[src/rtl/or2_arbiter_pkg.sv]
// or2_arbiter_pkg: shared FSM state encoding and default sizes for the OR arbiter slice
package or2_arbiter_pkg;
  typedef enum logic [1:0] {
    ST_IDLE = 2'd0,
    ST_EXEC = 2'd1,
    ST_DONE = 2'd2
  } state_t;
  localparam int DEF_NUM_REQ = 4;
  localparam int DEF_WIDTH = 8;
endpackage

[src/rtl/or2_arbiter_if.sv]
// or2_arbiter_if: client-side bus of the OR arbiter
// req/a_in/b_in: per-requester request and packed operands (client -> arbiter)
// gnt/result/done/busy: one-hot grant, OR result, completion pulse, busy flag (arbiter -> client)
interface or2_arbiter_if import or2_arbiter_pkg::*; #(
  parameter int NUM_REQ = DEF_NUM_REQ,
  parameter int WIDTH = DEF_WIDTH
);
  logic [NUM_REQ-1:0] req;
  logic [NUM_REQ*WIDTH-1:0] a_in;
  logic [NUM_REQ*WIDTH-1:0] b_in;
  logic [NUM_REQ-1:0] gnt;
  logic [WIDTH-1:0] result;
  logic [NUM_REQ-1:0] done;
  logic busy;
  modport master (output req, a_in, b_in, input gnt, result, done, busy);
  modport slave (input req, a_in, b_in, output gnt, result, done, busy);
endinterface

[src/rtl/or2_arbiter_unit.sv]
// or2_unit: registered OR datapath; y <= a | b when en, otherwise holds
// ports: clk, rst (async active-high), en, a, b, y
module or2_unit import or2_arbiter_pkg::*; #(
  parameter int WIDTH = DEF_WIDTH
) (
  input  logic clk,
  input  logic rst,
  input  logic en,
  input  logic [WIDTH-1:0] a,
  input  logic [WIDTH-1:0] b,
  output logic [WIDTH-1:0] y
);
  always_ff @(posedge clk or posedge rst)
    if (rst) y <= '0;
    else if (en) y <= a | b;
endmodule

[src/rtl/or2_arbiter.sv]
// or2_arbiter: round-robin arbiter sharing one registered OR unit among NUM_REQ requesters
// ports: clk, rst (async active-high), bus (or2_arbiter_if.slave: req/a_in/b_in in, gnt/result/done/busy out)
module or2_arbiter import or2_arbiter_pkg::*; #(
  parameter int NUM_REQ = DEF_NUM_REQ,
  parameter int WIDTH = DEF_WIDTH
) (
  input logic clk,
  input logic rst,
  or2_arbiter_if.slave bus
);
  localparam int PW = $clog2(NUM_REQ);
  state_t state;
  logic [NUM_REQ-1:0] gnt_q, done_q;
  logic busy_q;
  logic [PW-1:0] sel, last_ptr, nxt;
  logic [WIDTH-1:0] a_lat, b_lat, y;
  // Scan downward so the smallest offset after last_ptr is the one that sticks.
  function automatic logic [PW-1:0] rr_pick(input logic [NUM_REQ-1:0] r, input logic [PW-1:0] last);
    rr_pick = last;
    for (int i = NUM_REQ; i >= 1; i--)
      if (r[(int'(last) + i) % NUM_REQ]) rr_pick = PW'((int'(last) + i) % NUM_REQ);
  endfunction
  assign nxt = rr_pick(bus.req, last_ptr);
  or2_unit #(.WIDTH(WIDTH)) u_or (
    .clk(clk),
    .rst(rst),
    .en(state == ST_EXEC),
    .a(a_lat),
    .b(b_lat),
    .y(y)
  );
  assign bus.gnt = gnt_q;
  assign bus.done = done_q;
  assign bus.busy = busy_q;
  assign bus.result = y;
  always_ff @(posedge clk or posedge rst)
    if (rst) begin
      state <= ST_IDLE;
      gnt_q <= '0;
      done_q <= '0;
      busy_q <= 1'b0;
      sel <= '0;
      last_ptr <= PW'(NUM_REQ - 1);
      a_lat <= '0;
      b_lat <= '0;
    end else begin
      case (state)
        ST_IDLE:
          if (|bus.req) begin
            sel <= nxt;
            gnt_q <= NUM_REQ'(1) << nxt;
            a_lat <= bus.a_in[int'(nxt)*WIDTH +: WIDTH];
            b_lat <= bus.b_in[int'(nxt)*WIDTH +: WIDTH];
            busy_q <= 1'b1;
            state <= ST_EXEC;
          end
        ST_EXEC: begin
          done_q <= gnt_q;
          state <= ST_DONE;
        end
        ST_DONE: begin
          gnt_q <= '0;
          done_q <= '0;
          busy_q <= 1'b0;
          last_ptr <= sel;
          state <= ST_IDLE;
        end
        default: begin
          gnt_q <= '0;
          done_q <= '0;
          busy_q <= 1'b0;
          state <= ST_IDLE;
        end
      endcase
    end
endmodule

[src/flat_wrapper.sv]
// flat-port wrapper written by rule: the top's interface ports become plain ports
module or2_arbiter_flat import or2_arbiter_pkg::*;
#(
  parameter int NUM_REQ = DEF_NUM_REQ,
  parameter int WIDTH = DEF_WIDTH
)
  (clk, rst, bus_req, bus_a_in, bus_b_in, bus_gnt, bus_result, bus_done, bus_busy);
  or2_arbiter_if #(.NUM_REQ(NUM_REQ), .WIDTH(WIDTH)) bus_i ();
  input logic clk;
  input logic rst;
  input wire logic [$bits(bus_i.req)-1:0] bus_req;
  input wire logic [$bits(bus_i.a_in)-1:0] bus_a_in;
  input wire logic [$bits(bus_i.b_in)-1:0] bus_b_in;
  output wire logic [$bits(bus_i.gnt)-1:0] bus_gnt;
  output wire logic [$bits(bus_i.result)-1:0] bus_result;
  output wire logic [$bits(bus_i.done)-1:0] bus_done;
  output wire logic [$bits(bus_i.busy)-1:0] bus_busy;
  assign bus_i.req = bus_req;
  assign bus_i.a_in = bus_a_in;
  assign bus_i.b_in = bus_b_in;
  assign bus_gnt = bus_i.gnt;
  assign bus_result = bus_i.result;
  assign bus_done = bus_i.done;
  assign bus_busy = bus_i.busy;
  or2_arbiter #(.NUM_REQ(NUM_REQ), .WIDTH(WIDTH)) u_core (.clk(clk), .rst(rst), .bus(bus_i));
endmodule
[config.mk]
export PLATFORM = ihp-sg13g2
export DESIGN_NAME = or2_arbiter_flat
export DESIGN_NICKNAME = d
export VERILOG_FILES = /design/src/rtl/or2_arbiter_pkg.sv /design/src/rtl/or2_arbiter_if.sv /design/src/rtl/or2_arbiter_unit.sv /design/src/rtl/or2_arbiter.sv /design/src/flat_wrapper.sv
export SDC_FILE = /design/constraint.sdc
export NUM_CORES = 1
export LEC_CHECK = 0
export ABC_AREA = 1
export BUFFER_PORTS_ARGS = -buffer_cell sg13g2_buf_2
export CORE_MARGIN = 18
export CORE_UTILIZATION = 43
export CTS_CLUSTER_DIAMETER = 100
export DETAILED_ROUTE_END_ITERATION = 12
export PLACE_DENSITY = 0.66
export SYNTH_ARGS = -nofsm -noshare
export SYNTH_HDL_FRONTEND = slang
export SYNTH_SLANG_ARGS = --single-unit
[constraint.sdc]
create_clock -name clk -period 3.1 [get_ports clk]
set_clock_uncertainty 0.15 [all_clocks]
set_input_delay 0.62 -clock clk [delete_from_list [all_inputs] [get_ports clk]]
set_output_delay 0.62 -clock clk [all_outputs]
set_load 0.01 [all_outputs]
* Word-level counts from Yosys, hierarchy flattened
Cells that the tools add are included.
** Storage, ports and cells
- Flip-flop bits (word level) :: 39
- Output and inout bits :: 17
- Logic and storage cells :: 60
** Cells by class
- Add/subtract/negate cells :: 4
- Order comparisons :: 4
- Equality and inequality tests :: 3
- Shifts and indexed selects :: 3
- Mux-type cells :: 23
- Bitwise logic cells :: 6
- Reductions and logical operators :: 8
** Operator list (number)
- $shiftx 32x6->8 :: 2
- $lt 3x4->1 const B :: 4
- $pmux 4 s2 :: 2
- $mux 2 :: 5
- $mux 1 :: 9
- $bmux 1 s2 :: 4
- $or 8x8->8 :: 1
- $reduce_or 2->1 :: 4
- $add 2x1->2 const B :: 2
- $add 2x2->2 const B :: 2
- $and 1x1->1 const A :: 4
- $mux 4 :: 1
- $pmux 2 s2 :: 1
- $reduce_and 2->1 :: 2
- $reduce_or 4->1 :: 1
- $shl 1x2->4 const A :: 1
- $eq 2x1->1 const B :: 1
- $eq 2x2->1 const B :: 1
- $logic_not 2->1 :: 1
- $ne 2x1->1 const B :: 1
- $pmux 1 s2 :: 1
- $not 1->1 :: 1

* Depth between registers and ports, before layout
Gate-level depths: netlist of the first run.
- Depth in word-level cells :: 13
- Gate-level depth with buffers :: 16
- Depth with buffers taken out :: 14

* Hierarchy
A second synthesis of the first run with hierarchy kept.
** Unflattened totals
- Cells, all modules :: 308
- Area total of the unflattened synthesis :: 4269.3 um^2
** By module, submodules not included
- or2_arbiter :: instances 1, cells each 272, area each 3596.1 um^2, sequential area each 1518.7 um^2
- or2_unit :: instances 1, cells each 36, area each 673.1 um^2, sequential area each 391.9 um^2

* Worst setup path before layout of the first run
No wires, ideal clock.
- Path kind :: input -> register
- Start :: input port bus_req[3]
- End :: register u_core.a_lat[5]
- Library setup time :: 120 ps
- Arrival time :: 1487 ps
- Data required time :: 2830 ps
- Slack :: 1343 ps
- Cell stages on the path :: 14
- Cells stage by stage :: inv_1 -> nand2_1 -> nand2_2 -> nor2_1 -> nor2_2 -> nand2_2 -> nand2_1 -> nand2_1 -> nand2_2 -> nor2_2 -> buf_8 -> a21oi_1 -> nor2b_1 -> nor2b_1
** On the way
- Word-level cells in the longest chain between the ends :: 8
** RTL lines
- start: declaration :: line flat_wrapper.sv:11 : input wire logic [$bits(bus_i.req)-1:0] bus_req;
- $bmux 1 s2 :: line or2_arbiter.sv:21 : if (r[(int'(last) + i) % NUM_REQ]) rr_pick = PW'((int'(last) + i) % NUM_REQ);
- $mux 1 (implied by the code) (2 in series) :: line or2_arbiter.sv:21
- $mux 2 (4 in series) :: line or2_arbiter.sv:21
- $shiftx 32x6->8 :: line or2_arbiter.sv:52 : a_lat <= bus.a_in[int'(nxt)*WIDTH +: WIDTH];
- end signal: assignment :: line or2_arbiter.sv:52
- end: declaration :: line or2_arbiter.sv:16 : logic [WIDTH-1:0] a_lat, b_lat, y;
Several ways; a longest one is shown, not always the timed one. The select of a mux whose other input is x is not followed.
A chain may end at the register's enable or synchronous reset.

* Worst setup path after layout of the first run
- Start :: register u_core.last_ptr[0]
- End :: register u_core.b_lat[2]
** On the way
- Word-level cells in the longest chain between the ends :: 9
** RTL lines
- start: declaration :: line or2_arbiter.sv:15 : logic [PW-1:0] sel, last_ptr, nxt;
- start signal: assignment :: line or2_arbiter.sv:43 : last_ptr <= PW'(NUM_REQ - 1);
- start signal: assignment :: line or2_arbiter.sv:65 : last_ptr <= sel;
- $add 2x1->2 :: line or2_arbiter.sv:21
- $bmux 1 s2 :: line or2_arbiter.sv:21
- $mux 1 (implied by the code) (2 in series) :: line or2_arbiter.sv:21
- $mux 2 (3 in series) :: line or2_arbiter.sv:21
- $mux 2 * :: line or2_arbiter.sv:21
- $shiftx 32x6->8 * :: line or2_arbiter.sv:53 : b_lat <= bus.b_in[int'(nxt)*WIDTH +: WIDTH];
- end signal: assignment :: line or2_arbiter.sv:53
- end: declaration :: line or2_arbiter.sv:16
Every way passes the cells marked *; elsewhere a longest branch is shown, timed or not. The select of a mux whose other input is x is not followed.

==> impl_metrics.csv, run 1 <==
group,metric,value,unit
timing,period_needed,1.99,ns
finish,nNetsFinal,465,
finish,final_cell_mix,"buf_2, nand3_1, nand2_1, dfrbpq_1, nor2b_1",
timing,worst_pin_slew,0.233,ns
critical_path,start_kind,"register",
global_routing,grt_usage,0.0757,
clock_tree,cts_made_buffers,9,
floorplanning,nWellTaps,0,
timing,maxSlewViolCount,0,
hold_path,min_path_type,"register to register",
clock_tree,post-cts-setup-buffers,0,
drt,vias,2181,
flow_run,drv_cap,0,
floorplanning,fp-row-count,25,
synth,yosysSeqAreaShare,0.470,
timing,period_share,0.643,
finish,syn2layout_area_growth,23.2,%
placement,place_ws,0.947,ns
timing,finalSetupViolations,0,
floorplanning,pin_count,87,
global_routing,grt_start_max_net_pins,9,
critical_path,worstPathArrival,1.95,ns
synth,synth_nets,358,
clock_tree,path_clk_slew,0.04,ns
timing,relSlewSlack,0.907,
synth,ys.warnings.count,1,
clock_tree,cts.repair.resized,0,
floorplanning,initial_core_util,0.444,
clock_tree,cts-hold-fix-buffers,0,
drt,drc,0,
timing,drv_fanout,0,
timing,fmax,0.502,GHz
floorplanning,die_w,133,um
synth,ys_types,20,
finish,final_util,0.547,
timing,finalHoldViolCount,0,
synth,syn_area,4070,sq um
critical_path,path_cells,"buf_1 -> inv_1 -> nand2_1 -> nand2_2 -> nor2_1 -> nor2b_1 -> nand2_1 -> nand2b_2 -> buf_1 -> nor2_2 -> buf_1 -> a21oi_1 -> nor2b_1 -> nor2b_1",
timing,setup_tns,0,ns
placement,gp_congestion,0.574,
critical_path,worstSetupEndpointType,"register",
finish,drive_gt1_frac,0.272,
global_routing,antenna_found_initial,0,
drt,wl_per_cell,23.7,um
timing,rsz0062_at_grt,"no",
global_routing,grt_pass1_vias,2292,
floorplanning,core-area,9160,sq um
critical_path,cp_slowest_cell,"dfrbpq_1",
status,status,"completed",
drt,drt-total-wl,9.35,mm
clock_tree,cts_tree,"done",
clock_tree,root_buffer,"buf_4",
synth,avgSynthCellArea,14.1,sq um
critical_path,regToRegSetupSlack,1.11,ns
critical_path,crit_type,"register to register",
drt,ant_nets,0,
global_routing,grt_overflow_total,0,
timing,layout_setup_ws,1.11,ns
drt,vias_per_cell,5.54,
drt,drtIter0Drc,133,
critical_path,max_stage_delay,0.24,ns
critical_path,cp_max_fo,8,
clock_tree,clkLatencyLatePin,0.23,ns
clock_tree,clockBufferDepth,2,
placement,dp_hpwl,7.82,mm
placement,port_buffers,86,
timing,timing.hold.ws,0.133,ns
floorplanning,dieArea,17800,sq um
clock_tree,htree_levels,3,
critical_path,required,3.06,ns
finish,final_common_cell,"buf_2",
global_routing,grt_pass1_wl,14.5,mm
drt,first_pass_iters,6,
clock_tree,cts.sinks,39,
finish,diodes,0,
synth,syn_inst,288,
floorplanning,die_h,133,um
synth,synth-seq-cells,39,
[sequential cells by signal, indices dropped and copies added, names as in the netlist]
signal,count
u_core.b_lat,8
u_core.sel,2
u_core.last_ptr,2
u_core.bus.busy,1
u_core.bus.done,4
u_core.a_lat,8
u_core.state,2
u_core.u_or.y,8
u_core.bus.gnt,4
[metrics by stage]
| stage | std cells | instance area, sq um |
|---|---|---|
| global placement | 384 | 4880 |
| global route | 394 | 5010 |
| finish | 394 | 5010 |
| detailed placement | 384 | 4880 |
| CTS | 394 | 5010 |
| floorplan | 288 | 4070 |
[critical path: cells and delay by family (launching register included)]
kind            cells  cell delay, ns
compound gates      1            0.10
buf+inv             4            0.64
flops               1            0.24
simple gates        9            0.74
[final cells by class]
class | instances | area, sq um
Fill cell | 548 | 4150
Inverter | 23 | 125
Clock inverter | 1 | 5.44
Timing Repair Buffer | 108 | 940
Multi-Input combinational cell | 214 | 1900
Sequential cell | 39 | 1910
Clock buffer | 9 | 131
[final timing paths]
path	startpoint	to	depth (start not counted)
setup reg to reg	u_core.last_ptr[0]	u_core.b_lat[2]	14
hold / removal	u_core.sel[1]	u_core.last_ptr[1]	1
max in group asynchronous	rst	u_core.bus.busy	4
setup / recovery	u_core.last_ptr[0]	u_core.b_lat[2]	14
min in group asynchronous	rst	u_core.bus.done[3]	2
hold reg to reg	u_core.sel[1]	u_core.last_ptr[1]	1
[synth_stat cells]
cell,n,area share
xnor2_1,1,0.0036
xor2_1,1,0.0036
nor2_2,6,0.016
nor2b_1,34,0.076
nand2_2,4,0.011
nand3_1,54,0.12
nor2_1,8,0.014
buf_8,2,0.012
nor4_1,1,0.0027
a21o_1,1,0.0031
buf_1,4,0.0071
nand2_1,39,0.070
inv_1,23,0.031
buf_2,6,0.013
a21oi_1,18,0.040
nand2b_1,17,0.038
dfrbpq_1,39,0.47
nand2b_2,1,0.0036
o21ai_1,28,0.062
a21oi_2,1,0.0036
[cell families (layout without fill, tap and decap cells)]
kind of cell | after synthesis | in the layout | share of synthesized area
compound gates | 48 | 48 | 0.109
xor+xnor | 2 | 2 | 0.00714
buf+inv | 35 | 141 | 0.0629
flops | 39 | 39 | 0.470
simple gates | 164 | 164 | 0.351
[routing by layer]
layer	global-route usage	wire, um	share of wire
Metal2	0.189	4960	0.53
Metal3	0.122	4260	0.46
Metal4	0	134	0.014
Metal5	0	0	0
Power of run 1 is not shown: default switching activity piles up to over one toggle a cycle in this logic, so the estimate is an artifact.
==> run 2: changes to the inputs <==
Clock period 3.1 ns to 2 ns, I/O delays scaled along.
==> run 2 against run 1 <==
  * First-iteration DRC count shrank 40%
  * Global-route usage grew 0.052 points
  * Setup slack lost 0.83 ns
  * Hold slack gained 0.0066 ns
  * Non-clock buffer count grew 8
  * Cell count grew 2.0%
  * Via count shrank 0.64%
  * Cell area grew 2.0%
  * Flip-flop and latch count is the same
  * Critical path depth grew 2
  * Routed wire length grew 2.0%
  * Die area is the same
  * Critical path type unchanged
  * Highest routed layer unchanged
==> impl_metrics.csv, run 2 (synthesized netlist as in run 1, its figures left out) <==
group,metric,value,unit
finish,drive_gt1_frac,0.281,
clock_tree,clkLatencyLatePin,0.22,ns
global_routing,grt_start_max_net_pins,9,
placement,port_buffers,86,
floorplanning,pin_count,87,
global_routing,grt_usage,0.0762,
timing,worst_pin_slew,0.244,ns
drt,drt-total-wl,9.54,mm
timing,finalHoldViolCount,0,
timing,period_needed,1.72,ns
timing,fmax,0.580,GHz
floorplanning,die_w,133,um
hold_path,min_path_type,"register to register",
floorplanning,initial_core_util,0.444,
critical_path,crit_type,"register to register",
critical_path,worstPathArrival,1.69,ns
global_routing,grt_overflow_total,0,
finish,nNetsFinal,473,
timing,setup_tns,0,ns
global_routing,grt_pass1_vias,2379,
global_routing,grt_pass1_wl,14.7,mm
status,status,"completed",
timing,period_share,0.862,
clock_tree,cts-hold-fix-buffers,0,
clock_tree,cts_tree,"done",
timing,rsz0062_at_grt,"no",
timing,drv_fanout,0,
drt,wl_per_cell,23.7,um
floorplanning,die_h,133,um
finish,final_util,0.558,
placement,gp_congestion,0.576,
critical_path,start_kind,"register",
finish,layout_top_registers,"u_core.a_lat: 8 flops, u_core.b_lat: 8 flops, u_core.u_or.y: 8 flops",
floorplanning,nWellTaps,0,
clock_tree,path_clk_slew,0.04,ns
drt,vias_per_cell,5.39,
floorplanning,fp-row-count,25,
clock_tree,cts.sinks,39,
finish,syn2layout_area_growth,25.6,%
floorplanning,core-area,9160,sq um
clock_tree,htree_levels,3,
drt,drc,0,
drt,drtIter0Drc,80,
clock_tree,clockBufferDepth,2,
drt,vias,2167,
critical_path,required,1.96,ns
floorplanning,dieArea,17800,sq um
timing,relSlewSlack,0.903,
clock_tree,post-cts-setup-buffers,0,
critical_path,worstSetupEndpointType,"register",
critical_path,cp_max_fo,8,
clock_tree,cts.repair.resized,0,
drt,ant_nets,0,
clock_tree,cts_made_buffers,9,
global_routing,antenna_found_initial,0,
timing,maxSlewViolCount,0,
timing,finalSetupViolations,0,
flow_run,drv_cap,0,
placement,dp_hpwl,7.80,mm
clock_tree,root_buffer,"buf_4",
finish,final_cell_mix,"buf_2, nand3_1, nand2_1",
critical_path,regToRegSetupSlack,0.28,ns
finish,diodes,0,
drt,first_pass_iters,4,
finish,final_common_cell,"buf_2",
[run 2: worst paths after layout]
kind,cells after the start,from,endpoint
min in group asynchronous,2,rst,u_core.bus.done[1]
min reg2reg,1,u_core.sel[0],u_core.last_ptr[0]
max,16,u_core.last_ptr[0],u_core.a_lat[7]
min,1,u_core.sel[0],u_core.last_ptr[0]
max in group asynchronous,3,rst,u_core.u_or.y[5]
max reg2reg,16,u_core.last_ptr[0],u_core.a_lat[7]
[run 2: per-layer routing]
layer   up-vias  GRT usage  wire length, um
Metal3       35      0.122             4380
Metal5        -          0                0
Metal4        0          0              218
Metal2      925      0.191             4940
Metal1     1207          -                -
[run 2: metrics by stage]
step	instance area [sq um]	cells	hold slack [ns]	setup WS (ns)
after floorplan	4070	288	0.108	0.463
after global placement	4970	392	0.124	0.177
after detailed placement	4970	392	0.123	0.120
after CTS	5110	402	0.143	0.176
after global routing	5110	402	0.155	0.0630
final	5110	402	0.140	0.275
[run 2: area by class of cell]
class                   count  area (sq um)
repair buffers            116          1030
clock inverters             1          5.44
inverters                  23           127
fillers                   535          4050
multi-input cells         214          1900
flip-flops and latches     39          1910
clock buffers               9           131
[run 2: worst max-delay path: stages, from the launching register on]
cell      delay [ns]
dfrbpq_2        0.25
buf_1           0.13
nand2_1         0.06
inv_1           0.05
nor2_1          0.05
nor2_2          0.09
nor2_2          0.05
nand2_2         0.04
nand2_1         0.06
nand2_1         0.05
nand2_2         0.08
buf_1           0.15
buf_1           0.12
nand3_1         0.04
nand3_1         0.12
nor2b_1         0.09
nor2b_1         0.04
Power of run 2 is left out for the same reason.
==> run 3: changes to the inputs <==
Settings changed: ABC_AREA 1 to 0, CTS_CLUSTER_SIZE set to 8.
==> run 3 against run 2 <==
  * Hold slack worse by 0.0081 ns
  * Cell count fell by 3.5%
  * Routed wire length decreased by 1.4%
  * Core utilization down 0.17 points
  * Synthesized cell count shrank 4.2%
  * Die area up 2.8%
  * Register-to-register slack better by 0.15 ns
  * Sequential share of layout area down 0.47 points
  * Critical path type unchanged
  * Largest cell class unchanged
  * Highest routed layer unchanged
==> impl_metrics.csv, run 3 <==
group,metric,value,unit
timing,drv_fanout,0,
drt,wl_metal3,4.67,mm
critical_path,cp_max_fo,8,
synth,yosysSeqAreaShare,0.453,
finish,multi_input_area,1700,sq um
clock_tree,cts.sinks,39,
floorplanning,pin_count,87,
critical_path,cp_slowest_cell,"a22oi_1",
synth,post-synth-top-count-cell,"inv_1",
finish,drive_gt1_frac,0.286,
critical_path,crit_path_end,"u_core.a_lat[4]",
drt,wl_per_cell,24.2,um
finish,regArea,1910,sq um
synth,synthSimpleGateAreaFrac,0.162,
clock_tree,post-cts-setup-buffers,0,
global_routing,grt_pass1_vias,2441,
clock_tree,cts_tree,"done",
timing,period_share,0.789,
synth,syn_inst,276,
drt,drtIter0Drc,116,
clock_tree,cts.repair.resized,0,
critical_path,start_kind,"register",
global_routing,grt_pass1_wl,14.6,mm
synth,avgSynthCellArea,15.3,sq um
placement,dp_hpwl,7.94,mm
power_and_ir_drop,pwr_density_cell,620,nW/um^2
synth,synth-compound-area-share,0.237,
timing,rsz0062_at_grt,"no",
finish,diodes,0,
clock_tree,path_clk_slew,0.04,ns
global_routing,grt_start_max_net_pins,9,
hold_path,min_path_type,"register to register",
clock_tree,root_buffer,"buf_4",
synth,syn_area,4220,sq um
critical_path,worstSetupEndpointType,"register",
drt,wl_metal2,4.67,mm
drt,vias_per_cell,5.68,
synth,yosys.area.top_type_share,0.453,
critical_path,r2r-end,"u_core.a_lat[4]",
finish,final_util,0.556,
power_and_ir_drop,p_leak,0.282,uW
synth,synth_nets,346,
clock_tree,htree_levels,3,
floorplanning,die_h,135,um
global_routing,grt_usage,0.0731,
floorplanning,dieArea,18200,sq um
clock_tree,cts-hold-fix-buffers,0,
drt,dr_wl_metal4,70,um
placement,gp_congestion,0.555,
drt,first_pass_iters,4,
critical_path,critPathLaunch,"u_core.last_ptr[1]",
drt,ant_nets,0,
timing,setup_tns,0,ns
synth,muxShareOfSynthArea,0.00430,
floorplanning,die_w,135,um
finish,syn2layout_area_growth,22.5,%
timing,fmax,0.634,GHz
timing,period_needed,1.58,ns
critical_path,r2r_start,"u_core.last_ptr[1]",
global_routing,antenna_found_initial,0,
critical_path,ff2ff_path_depth,8,
flow_run,drv_cap,0,
drt,drt-total-wl,9.40,mm
critical_path,max_stage_delay,0.28,ns
clock_tree,cts_made_buffers,9,
synth,ys.flop_type,"dfrbpq_1",
placement,port_buffers,86,
synth,synthTopCellsByArea,"dfrbpq_1, a21oi_1, inv_1",
floorplanning,initial_core_util,0.454,
critical_path,regToRegSetupSlack,0.42,ns
clock_tree,clockBufferDepth,2,
synth,ys_types,25,
synth,synth_area_leader_cell,"dfrbpq_1",
timing,relSlewSlack,0.837,
synth,synth_comb_area_leader,"compound AO/OA/AOI/OAI gates",
critical_path,crit_type,"register to register",
finish,final_common_cell,"buf_2",
finish,nFillCells,551,
global_routing,grt_overflow_total,0,
synth,ys.warnings.count,1,
drt,vias,2202,
finish,nNetsFinal,459,
critical_path,required,1.94,ns
synth,synth-seq-cells,39,
critical_path,worstPathArrival,1.52,ns
drt,drc,0,
synth,ys_top_cells_by_count,"inv_1, dfrbpq_1, a21oi_1, o21ai_1, a22oi_1",
clock_tree,clkLatencyLatePin,0.22,ns
power_and_ir_drop,peakVddDrop,7700,uV
floorplanning,core-area,9300,sq um
floorplanning,fp-row-count,25,
timing,worst_pin_slew,0.408,ns
finish,final_cell_mix,"buf_2, inv_1, dfrbpq_1",
synth,synth-xor-area-share,0,
finish,layout_top_registers,"u_core.a_lat: 8 flops, u_core.b_lat: 8 flops, u_core.u_or.y: 8 flops",
status,status,"completed",
floorplanning,nWellTaps,0,
timing,maxSlewViolCount,0,
timing,finalSetupViolations,0,
timing,finalHoldViolCount,0,
critical_path,path_cells,"buf_1 -> inv_1 -> a22oi_1 -> buf_4 -> buf_1 -> and3_1 -> o21ai_1 -> a22oi_1",
==> run 3: cells by family after synthesis <==
kind of cell,Yosys count
multiplexers,1
AND/OR/NAND/NOR,68
AO/OA/AOI/OAI,95
flip-flops,39
buffers and inverters,73
==> run 3: worst min path at each step <==
stage	to	cells past startpoint	startpoint	slack [ns]
after global routing	u_core.last_ptr[0]	1	u_core.sel[0]	0.15
after floorplan	u_core.last_ptr[0]	1	u_core.sel[0]	0.11
final	u_core.last_ptr[0]	1	u_core.sel[0]	0.13
after CTS	u_core.last_ptr[1]	1	u_core.sel[1]	0.14
after global placement	u_core.last_ptr[0]	1	u_core.sel[0]	0.12
after detailed placement	u_core.last_ptr[1]	1	u_core.sel[1]	0.13
==> run 3: area by class of cell <==
class | count | area share
Clock buffer | 9 | 0.0253
Clock inverter | 1 | 0.00105
Inverter | 51 | 0.0537
Multi-Input combinational cell | 164 | 0.329
Sequential cell | 39 | 0.369
Timing Repair Buffer | 124 | 0.222
==> run 3: through the flow <==
| stage | cell area (sq um) | setup slack, ns | hold slack (ns) | cells | power, uW |
|---|---|---|---|---|---|
| after floorplan | 4220 | 0.563 | 0.106 | 276 | 2550 |
| after global placement | 5030 | 0.278 | 0.123 | 378 | 2880 |
| after detailed placement | 5030 | 0.240 | 0.126 | 378 | 2900 |
| after CTS | 5170 | 0.427 | 0.138 | 388 | 3230 |
| after global routing | 5170 | 0.305 | 0.152 | 388 | 3440 |
| final | 5170 | 0.422 | 0.132 | 388 | 3210 |
==> run 3: routing by layer <==
layer,track usage,part of all wire,up-vias
Metal5,0,0,-
Metal4,0,0.0074,0
Metal3,0.127,0.50,23
Metal2,0.169,0.50,963
Metal1,-,-,1216
==> run 3: where the power goes <==
group          internal (uW)  switching [uW]  total [uW]
Combinational            562             660        1220
Clock                    166             161         327
Sequential              1530             132        1660
==> run 3: critical path, delay by kind of cell, from the launching register on <==
| kind | cells | cell delay, ns |
|---|---|---|
| AO/OA/AOI/OAI | 3 | 0.41 |
| buffers and inverters | 4 | 0.52 |
| flip-flops | 1 | 0.24 |
| AND/OR/NAND/NOR | 1 | 0.13 |
Note: power is estimated with default switching activity, not from simulation.
